$ cat src/rtl/imu_spi_reg_fetch.sv
// rtl/imu_spi_reg_fetch.sv - SPI mode-3 master reading one VectorNav register per start pulse
// Define IMU_SPI_HDR_CHECK_EN to compare the response header and report err/err_code.
module imu_spi_reg_fetch #(
  parameter int SPEEDUP      = 1,
  parameter int SPI_SCLK_DIV = 16,
  parameter int WAIT_CYCLES  = 6250,
  parameter int CS_GUARD     = 8
) (
  input  logic        c,
  input  logic        rst,
  input  logic        start,
  input  logic [7:0]  reg_idx,
  input  logic [7:0]  reg_len,
  input  logic [7:0]  reg_start_word,
  output logic        busy,
  output logic        done,
  output logic        err,
  output logic [7:0]  err_code,
  output logic [31:0] reg_d,
  output logic        reg_dv,
  output logic        cs,
  output logic        sck,
  output logic        mosi,
  input  logic        miso
);
  localparam int GAP_EFF = ((WAIT_CYCLES / SPEEDUP) < 1) ? 1 : (WAIT_CYCLES / SPEEDUP);
  localparam int GW = $clog2(GAP_EFF + 1);
  localparam logic [GW-1:0] GAP_LAST = GW'(GAP_EFF - 1);
  localparam logic [7:0] DIV_LAST = 8'(SPI_SCLK_DIV - 1);
  localparam logic [7:0] GUARD_LAST = 8'(CS_GUARD - 1);

  typedef enum logic [2:0] {S_IDLE, S_REQ, S_GAP, S_RSP_HDR, S_RSP_DATA, S_FIN, S_END} state_t;
  typedef enum logic [1:0] {PH_LEAD, PH_SHIFT, PH_TRAIL} phase_t;

  state_t state, nxt;
  phase_t ph;
  logic [7:0]    div_cnt, word_cnt, len_q, sw_q;
  logic [4:0]    bit_cnt;
  logic [GW-1:0] gap_cnt;
  logic [31:0]   tx_sr, rx_word;
  logic [30:0]   rx_sr;
  logic          framing, accept, wrap, rise, fall, last_bit;

  // Every framed state shares one divider that wraps at the guard length or the half-period.
  assign framing  = (state == S_REQ) || (state == S_RSP_HDR) || (state == S_RSP_DATA) || (state == S_FIN);
  assign accept   = start && ((state == S_IDLE) || (state == S_END));
  assign wrap     = (div_cnt == ((ph == PH_SHIFT) ? DIV_LAST : GUARD_LAST));
  assign rise     = framing && (ph == PH_SHIFT) && !sck && wrap;
  assign fall     = framing && (ph == PH_SHIFT) && sck && wrap;
  assign last_bit = (bit_cnt == 5'd31);
  assign rx_word  = {rx_sr, miso};

  always_ff @(posedge c) begin
    if (rst) state <= S_IDLE;
    else     state <= nxt;
  end

  always_comb begin
    nxt = state;
    case (state)
      S_IDLE:     if (start) nxt = S_REQ;
      S_REQ:      if ((ph == PH_TRAIL) && wrap) nxt = S_GAP;
      S_GAP:      if (gap_cnt == GAP_LAST) nxt = S_RSP_HDR;
      S_RSP_HDR:  if (rise && last_bit) nxt = (len_q == 8'd0) ? S_FIN : S_RSP_DATA;
      S_RSP_DATA: if (rise && last_bit && (word_cnt == len_q - 8'd1)) nxt = S_FIN;
      S_FIN:      if (wrap) nxt = S_END;
      S_END:      nxt = start ? S_REQ : S_IDLE;
      default:    nxt = S_IDLE;
    endcase
  end

  always_comb begin
    cs   = !framing;
    busy = framing || (state == S_GAP);
    done = (state == S_END);
  end

  always_ff @(posedge c) begin
    if (rst) begin
      ph       <= PH_LEAD;
      div_cnt  <= '0;
      bit_cnt  <= '0;
      word_cnt <= '0;
      gap_cnt  <= '0;
      len_q    <= '0;
      sw_q     <= '0;
      tx_sr    <= '0;
      rx_sr    <= '0;
      sck      <= 1'b1;
      mosi     <= 1'b0;
      reg_dv   <= 1'b0;
      reg_d    <= '0;
    end else begin
      reg_dv  <= 1'b0;
      gap_cnt <= (state == S_GAP) ? gap_cnt + GW'(1) : '0;
      if (accept) begin
        len_q <= reg_len;
        sw_q  <= reg_start_word;
        tx_sr <= {8'h01, reg_idx, 16'h0000};
      end
      if (!framing || wrap) div_cnt <= '0;
      else                  div_cnt <= div_cnt + 8'd1;
      if (!framing)                               ph <= PH_LEAD;
      else if ((ph == PH_LEAD) && wrap)           ph <= PH_SHIFT;
      else if (rise && last_bit && ((state == S_REQ) || (nxt == S_FIN))) ph <= PH_TRAIL;
      if ((framing && (ph == PH_LEAD) && wrap) || fall) begin
        sck <= 1'b0;
        if (state == S_REQ) begin
          mosi  <= tx_sr[31];
          tx_sr <= {tx_sr[30:0], 1'b0};
        end else begin
          mosi <= 1'b0;
        end
      end
      if (!framing) bit_cnt <= '0;
      else if (rise) begin
        sck     <= 1'b1;
        rx_sr   <= rx_word[30:0];
        bit_cnt <= bit_cnt + 5'd1;
      end
      if (state != S_RSP_DATA)        word_cnt <= '0;
      else if (rise && last_bit)      word_cnt <= word_cnt + 8'd1;
      if ((state == S_RSP_DATA) && rise && last_bit && (word_cnt >= sw_q)) begin
        reg_dv <= 1'b1;
        reg_d  <= rx_word;
      end
    end
  end

`ifdef IMU_SPI_HDR_CHECK_EN
  logic [23:0] hdr;
  logic [7:0]  idx_q;

  // Result is held from done until the next accepted start clears it.
  always_ff @(posedge c) begin
    if (rst) begin
      hdr      <= '0;
      idx_q    <= '0;
      err      <= 1'b0;
      err_code <= '0;
    end else begin
      if ((state == S_RSP_HDR) && rise && last_bit) hdr <= rx_word[23:0];
      if (accept) begin
        idx_q    <= reg_idx;
        err      <= 1'b0;
        err_code <= '0;
      end else if ((state == S_FIN) && wrap) begin
        err      <= (hdr[23:16] != 8'h01) || (hdr[15:8] != idx_q) || (hdr[7:0] != 8'h00);
        err_code <= hdr[7:0];
      end
    end
  end
`else
  assign err      = 1'b0;
  assign err_code = 8'h00;
`endif
endmodule

$ cat config.mk
export PLATFORM = asap7
export DESIGN_NAME = imu_spi_reg_fetch
export DESIGN_NICKNAME = d
export VERILOG_FILES = /design/src/rtl/imu_spi_reg_fetch.sv
export SDC_FILE = /design/constraint.sdc
export NUM_CORES = 1
export LEC_CHECK = 0
export ABC_AREA = 1
export BUFFER_PORTS_ARGS = -buffer_cell BUFx2_ASAP7_75t_R
export CAP_MARGIN = 20
export CORE_MARGIN = 2.5
export CORE_UTILIZATION = 55
export CORNER = BC
export CTS_BUF_LIST = BUFx4_ASAP7_75t_R
export DETAILED_ROUTE_END_ITERATION = 8
export PLACE_DENSITY_LB_ADDON = 0.15
export SLEW_MARGIN = 20
export SYNTH_ARGS = -nofsm -noshare
export SYNTH_HDL_FRONTEND = slang
export SYNTH_SLANG_ARGS = --single-unit
$ cat constraint.sdc
# times in ps, capacitances in fF
create_clock -name c -period 620 [get_ports c]
set_input_delay 0 -clock c [delete_from_list [all_inputs] [get_ports c]]
set_output_delay 0 -clock c [all_outputs]
set_load 10 [all_outputs]
==> results of run 1 <==
[timing repair]
item,4_1_cts,5_1_grt
resized for setup,0,0
hold buffers,96,0
hold endpoints to repair,33,0
[per-layer routing]
metal / global-route usage, % / vias up / routed length [um]
M7: 0 / - / 0
M6: 0 / 0 / 0
M5: 1.93 / 0 / 64
M4: 2.14 / 65 / 114
M3: 13.3 / 245 / 907
M2: 13.9 / 3544 / 719
M1: - / 2831 / -
[placed cells by master (no fill, tap or decap), drive strengths merged]
master / instances
OA22: 2
OR5: 1
OAI21: 42
OAI22: 8
DFFHQN: 153
AO22: 2
MAJ: 1
XNOR2: 1
INV: 117
AND2: 23
NOR2: 85
BUF: 184
AO21: 54
NOR3: 6
TIELO: 9
AO32: 4
OA21: 38
XOR2: 14
AOI221: 2
OR2: 4
AND3: 41
NAND3: 5
AND4: 1
AOI21: 74
OA211: 16
NAND2: 52
OR4: 1
[metrics by stage]
stage                     std cells  setup WS, ps  utilization [%]  cell area [sq um]  hold slack, ps
after floorplan                 793           342                -                103            5.05
after global placement          913           258             59.7                107            20.2
after detailed placement        913           249             59.7                107            20.5
after CTS                      1038           248             65.0                117            2.06
after global routing           1038           223             65.0                117            2.48
final                          1038           241             65.0                117            5.40
[worst min-delay path: cells and delay by family]
family                 cells  cell delay [ps]
AO/OA/AOI/OAI              2               22
buffers and inverters      5               52
[power groups by stage]
stage	Sequential (mW)	Combinational, mW	Clock (mW)
final	0.384	0.0801	0.210
after global routing	0.384	0.0834	0.222
after CTS	0.384	0.0792	0.213
after detailed placement	0.398	0.0646	0
after global placement	0.398	0.0641	0
after floorplan	0.396	0.0622	0
[cells in the mapped netlist, types with 2 or more instances]
cell type,count,area share (%)
AND2x2,22,1.9
AND3x1,41,3.5
AO21x1,53,4.5
AO22x1,2,0.26
AO32x1,4,0.45
AOI21x1,74,8.4
AOI221x1,2,0.40
BUFx12f,2,0.51
BUFx2,43,3.0
BUFx3,2,0.17
DFFHQNx1,153,43
INVx1,102,4.3
INVx2,2,0.11
INVx3,2,0.14
NAND2x1,48,4.1
NAND2x2,4,0.57
NAND3x1,5,0.78
NOR2x1,83,7.1
NOR2x2,2,0.28
NOR3x1,6,0.94
OA211x2,16,1.8
OA21x2,38,3.8
OA22x2,2,0.28
OAI21x1,42,4.8
OAI22x1,8,1.1
OR2x2,4,0.34
XOR2x2,14,2.2
[logic make-up (layout without fill, tap and decap cells)]
family | Yosys count | count (layout)
buffers and inverters | 154 | 301
other | 1 | 9
adders and majority gates | 1 | 1
and+or+nand+nor | 219 | 219
xor gates and xnor gates | 15 | 15
AOI/OAI and AO/OA | 242 | 242
DFF | 153 | 153
[registers in the layout, indices dropped and copies added, names as in the netlist, 2 cells and up]
signal    flops
sw_q          8
bit_cnt       5
gap_cnt      13
len_q         8
ph            2
state         3
tx_sr        32
word_cnt      8
div_cnt       8
rx_sr        31
reg_d        32
[area by class of cell]
type                       instances  area (sq um)  share of cell area (%)
inverter                         107          4.84                    4.13
multi-input combinational        477          49.6                    42.4
clock inverter                    10         0.714                   0.610
sequential                       153          44.6                    38.1
tie                                9         0.394                   0.336
tap                               98          2.86                    2.44
clock buffer                      19          1.94                    1.66
timing repair buffer             165          12.1                    10.3
[path summary, 6_finish.rpt]
check / startpoint / end / depth (start not counted)
hold / removal: reg_idx[2] / tx_sr[18] / 7
setup / recovery: state[2] / rx_sr[18] / 9
setup reg to reg: state[2] / rx_sr[18] / 9
hold reg to reg: gap_cnt[6] / gap_cnt[6] / 1
==> qor.yml, run 1 <==
routing:
  finalWirelength_um: 1810
  drt-initial-drc-count: 148
  vias: 6685
  drc: 0
  routed_via_density: 6.44
  firstDrtPassIters: 3
  wl_per_cell_um: 1.74
  ant_nets: 0
pwr:
  ir_worst_vdd_mv: 1.80
  total_power_uw: 674
  power_leakage_nw: 70.8
  p_per_area_mw_per_mm2: 5750
  combPwrFrac_pct: 11.9
  clockPowerShare_pct: 31.1
  p_sw_share_pct: 26.5
  power_frac_seq_pct: 57.0
  p_switching_uw: 179
  p_int_uw: 495
final_layout:
  n_antenna_cell: 0
  area_delta_synth_final_pct: 13.8
  drive_gt1_share_pct: 32.7
  nets: 958
  nFillCells: 948
synth:
  synthArstFlopShare_pct: 0
  synth_comb_area_leader: "compound AO/OA/AOI/OAI gates"
  avgSynthCellArea_sq_um: 0.131
  syn_area_sq_um: 103
  synth_compound_area_share_pct: 25.9
  seq_area_frac_synth_pct: 43.4
  syn-instance-count: 785
  synth-main-ff-cell: "DFFHQNx1"
  yosys.area_share.adder_pct: 0.128
  synth.distinct_cells: 36
  synth_xor_area_share_pct: 2.34
  synth_seq_cells: 153
  yosys.area_share.simple_pct: 19.9
  ys_warn_count: 1
sta:
  setup_tns_ps: 0
  skew_ps: 3.99
  period_share_pct: 61.1
  slew_headroom_pct: 40.4
  setup_viol: 0
  max_slew.worst_pin.slew_ps: 191
  slew_viol_final: 0
  rsz0062_at_grt: "no"
  post-route-min-period_ps: 379
  hold_viol_final: 0
  timing.fmax_ghz: 2.64
floorplanning:
  ios: 75
  core_region_area_sq_um: 180
  die_h_um: 18.7
  die-area_sq_um: 349
  num_rows: 49
  die_w_um: 18.7
  start_util_pct: 57.2
critical_path:
  cp.required_ps: 663
  path_common_cell: "INVx3"
  crit_arrival_ps: 422
  path_cells: "INVx3 -> NAND2x2 -> INVx3 -> NOR2x2 -> NOR2x1 -> NAND2x1 -> INVx1 -> BUFx3 -> AOI21x1"
  start_kind: "register"
  path_buf_inv: 4
  worst_path_largest_cell_delay_ps: 90
  crit_slowest_cell: "INVx1"
  cp_top_family: "buffers and inverters"
  r2r_slack_ps: 241
  crit_type: "reg2reg"
  cp-end-kind: "register"
  crit_path_max_fanout: 33
placed_design:
  dp_hpwl_um: 1250
  io_buffers: 65
  place_congestion: 0.537
cts:
  cts.sinks: 153
  cts_tree: "done"
  cts_post_setup_buffers_inserted: 0
  cts_buffers: 17
  cts_root_buf: "BUFx4"
  cts_buffer_depth: 2
  htreeDepth: 4
  cts.clk_slew.worst_paths_ps: 19
  clk_latency_ps: 55
flow_run:
  maxCapViolCount: 0
global_routing:
  groute.usage.overall_pct: 6.45
  grt_pass1_vias: 6470
  grt_pass1_wl_um: 2980
  grt_max_degree: 63
  grt_remaining_overflow: 0
status:
  status: "complete, no violations"
worst_hold_path:
  hold_class: "in2reg"
Power figures use the tool's default switching activity.
==> run 2, diff against run 1 <==
--- a/config.mk
+++ b/config.mk
@@ -5,7 +5,7 @@
 export SDC_FILE = /design/constraint.sdc
 export NUM_CORES = 1
 export LEC_CHECK = 0
-export ABC_AREA = 1
+export ABC_AREA = 0
 export BUFFER_PORTS_ARGS = -buffer_cell BUFx2_ASAP7_75t_R
 export CAP_MARGIN = 20
 export CORE_MARGIN = 2.5
==> constraint.sdc (replaced) <==
# times in ps, capacitances in fF
create_clock -name c -period 341 [get_ports c]
set_input_delay 0 -clock c [delete_from_list [all_inputs] [get_ports c]]
set_output_delay 0 -clock c [all_outputs]
set_load 10 [all_outputs]
==> run 2 against run 1 <==
Compared with the run above: register-to-register slack lost 210 ps; first-iteration DRC count grew 43%; largest cell class unchanged; final cell count shrank 2.4%; critical endpoint is now reg_d[24]; largest power group unchanged; power grew 86%.
==> qor.yml, run 2 <==
pwr:
  power_leakage_nw: 72.5
  ir_worst_vdd_mv: 3.62
  p_per_area_mw_per_mm2: 10600
global_routing:
  grt_remaining_overflow: 0
  grt_max_degree: 62
  groute.usage.overall_pct: 6.40
  grt_pass1_wl_um: 3030
  grt_pass1_vias: 6656
critical_path:
  start_kind: "register"
  rr_worst_depth: 8
  path_buf_inv: 2
  cp.required_ps: 384
  worst_path_largest_cell_delay_ps: 56
  cp-end-kind: "register"
  crit_path_max_fanout: 32
  r2r_end: "reg_d[24]"
  cp_top_family: "simple AND/OR/NAND/NOR gates"
  r2r-start: "state[1]"
  r2r_slack_ps: 33
  crit_arrival_ps: 351
  crit_slowest_cell: "DFFHQNx1"
  path_cells: "INVx1 -> OR5x1 -> OR4x2 -> OR4x1 -> OA211x2 -> BUFx3 -> AND3x1 -> AOI211x1"
  crit_type: "reg2reg"
floorplanning:
  num_rows: 50
  die_h_um: 18.8
  start_util_pct: 56.4
  core_region_area_sq_um: 184
  die_w_um: 18.8
  ios: 75
  die-area_sq_um: 352
synth:
  synth.distinct_cells: 35
  synthTopCellsByArea: "DFFHQNx1 (43%), AOI211x1 (7.4%), OA211x2 (7.2%)"
  synth_commonest_cells: "DFFHQNx1 (153), INVx1 (93), NAND2x1 (77), OA211x2 (64), AND3x1 (62)"
  seq_area_frac_synth_pct: 42.9
  ys_warn_count: 1
  yosysMostFrequentCell: "DFFHQNx1"
  syn_area_sq_um: 104
  synthArstFlopShare_pct: 0
  yosysTopAreaCellShare_pct: 42.9
  synth-main-ff-cell: "DFFHQNx1"
  avgSynthCellArea_sq_um: 0.135
  yosysTopAreaCell: "DFFHQNx1"
  syn-instance-count: 769
  synth_seq_cells: 153
routing:
  wl_m4_um: 134
  routed_via_density: 6.81
  firstDrtPassIters: 4
  drt-initial-drc-count: 212
  wl_m2_um: 717
  ant_nets: 0
  drc: 0
  wl_per_cell_um: 1.82
  finalWirelength_um: 1850
  vias: 6899
  wl_m3_um: 943
placed_design:
  io_buffers: 65
  place_congestion: 0.552
  dp_hpwl_um: 1250
sta:
  setup_tns_ps: 0
  fin_hold_ws_ps: 2.52
  setup_viol: 0
  skew_ps: 4.70
  post-route-min-period_ps: 308
  timing.fmax_ghz: 3.25
  period_share_pct: 90.4
  hold_viol_final: 0
  slew_viol_final: 0
  max_slew.worst_pin.slew_ps: 167
  rsz0062_at_grt: "no"
  slew_headroom_pct: 47.9
cts:
  cts_buffers: 17
  cts_tree: "done"
  cts.sinks: 153
  clk_latency_ps: 57
  cts_root_buf: "BUFx4"
  cts_resized: 0
  cts_buffer_depth: 2
  cts.clk_slew.worst_paths_ps: 20
  htreeDepth: 4
final_layout:
  seqCellArea_sq_um: 44.6
  drive_gt1_share_pct: 38.9
  n_antenna_cell: 0
  final_common_cell: "DFFHQNx1"
  nFillCells: 967
  top_regs: "reg_d (32), tx_sr (32), rx_sr (31)"
  nets: 928
  area_delta_synth_final_pct: 13.7
  multi_input_area_sq_um: 50.1
  final_util_pct: 64.1
  layout_common_cells: "DFFHQNx1 (153), BUFx2 (152), INVx1 (93)"
flow_run:
  maxCapViolCount: 0
worst_hold_path:
  hold_class: "in2reg"
  hp-start: "rst"
  min_path_cells: 5
  holdPathEnd: "ph[1]"
status:
  status: "complete, no violations"
## run 2: kinds of logic (layout without fill, tap and decap cells)
| group | after synthesis | in the layout | share of synthesized area [%] |
|---|---|---|---|
| compound gates | 162 | 162 | 20.8 |
| xor+xnor | 19 | 19 | 2.93 |
| buf+inv | 153 | 289 | 8.89 |
| flops | 153 | 153 | 42.9 |
| other cells | 1 | 9 | 0.0421 |
| simple gates | 281 | 281 | 24.4 |
## run 2: stage by stage
step / power [mW] / std cells / setup slack (ps) / instance area (sq um)
finish: 1.25 / 1013 / 32.9 / 118
global route: 1.28 / 1013 / 26.7 / 118
CTS: 1.26 / 1011 / 34.7 / 118
detailed placement: 0.822 / 894 / 47.7 / 108
global placement: 0.821 / 894 / 53.4 / 108
floorplan: 0.812 / 777 / 53.1 / 104
## run 2: tightest hold or removal path, delay by kind of cell
family                 cells  cell delay (ps)
AOI/OAI and AO/OA          1                8
and+or+nand+nor            1               20
buffers and inverters      3               41
## run 2: timing repair
item,CTS,global route
hold buffers,85,2
hold endpoints to repair,38,2
setup buffers,0,0
## run 2: per-layer routing
layer,share of wire [%],GRT usage (%),vias to the layer above
M1,-,-,2872
M2,39,13.6,3700
M3,51,13.4,265
M4,7.3,2.38,62
M5,2.7,1.66,0
M6,0,0,0
M7,0,0,-
## run 2: layout make-up
class                   count  area share [%]
multi-input cells         462            42.4
flip-flops and latches    153            37.7
repair buffers            163            10.2
inverters                  94            3.49
well taps                 100            2.47
clock inverters            15            1.92
clock buffers              17            1.47
tie cells                   9           0.333
## run 2: worst max-delay path by stage
stage	start	endpoint	slack, ps	cells after the start
after global routing	bit_cnt[0]	reg_d[0]	27	9
after detailed placement	bit_cnt[0]	reg_d[19]	48	8
after floorplan	sck	word_cnt[7]	53	7
after global placement	bit_cnt[0]	reg_d[26]	53	8
final	state[1]	reg_d[24]	33	8
after CTS	bit_cnt[0]	reg_d[0]	35	9
## run 2: power breakdown
group | internal (mW) | leakage (nW) | switching, mW
Clock | 0.151 | 2.41 | 0.282
Combinational | 0.0624 | 45.0 | 0.0622
Sequential | 0.683 | 25.1 | 0.0110
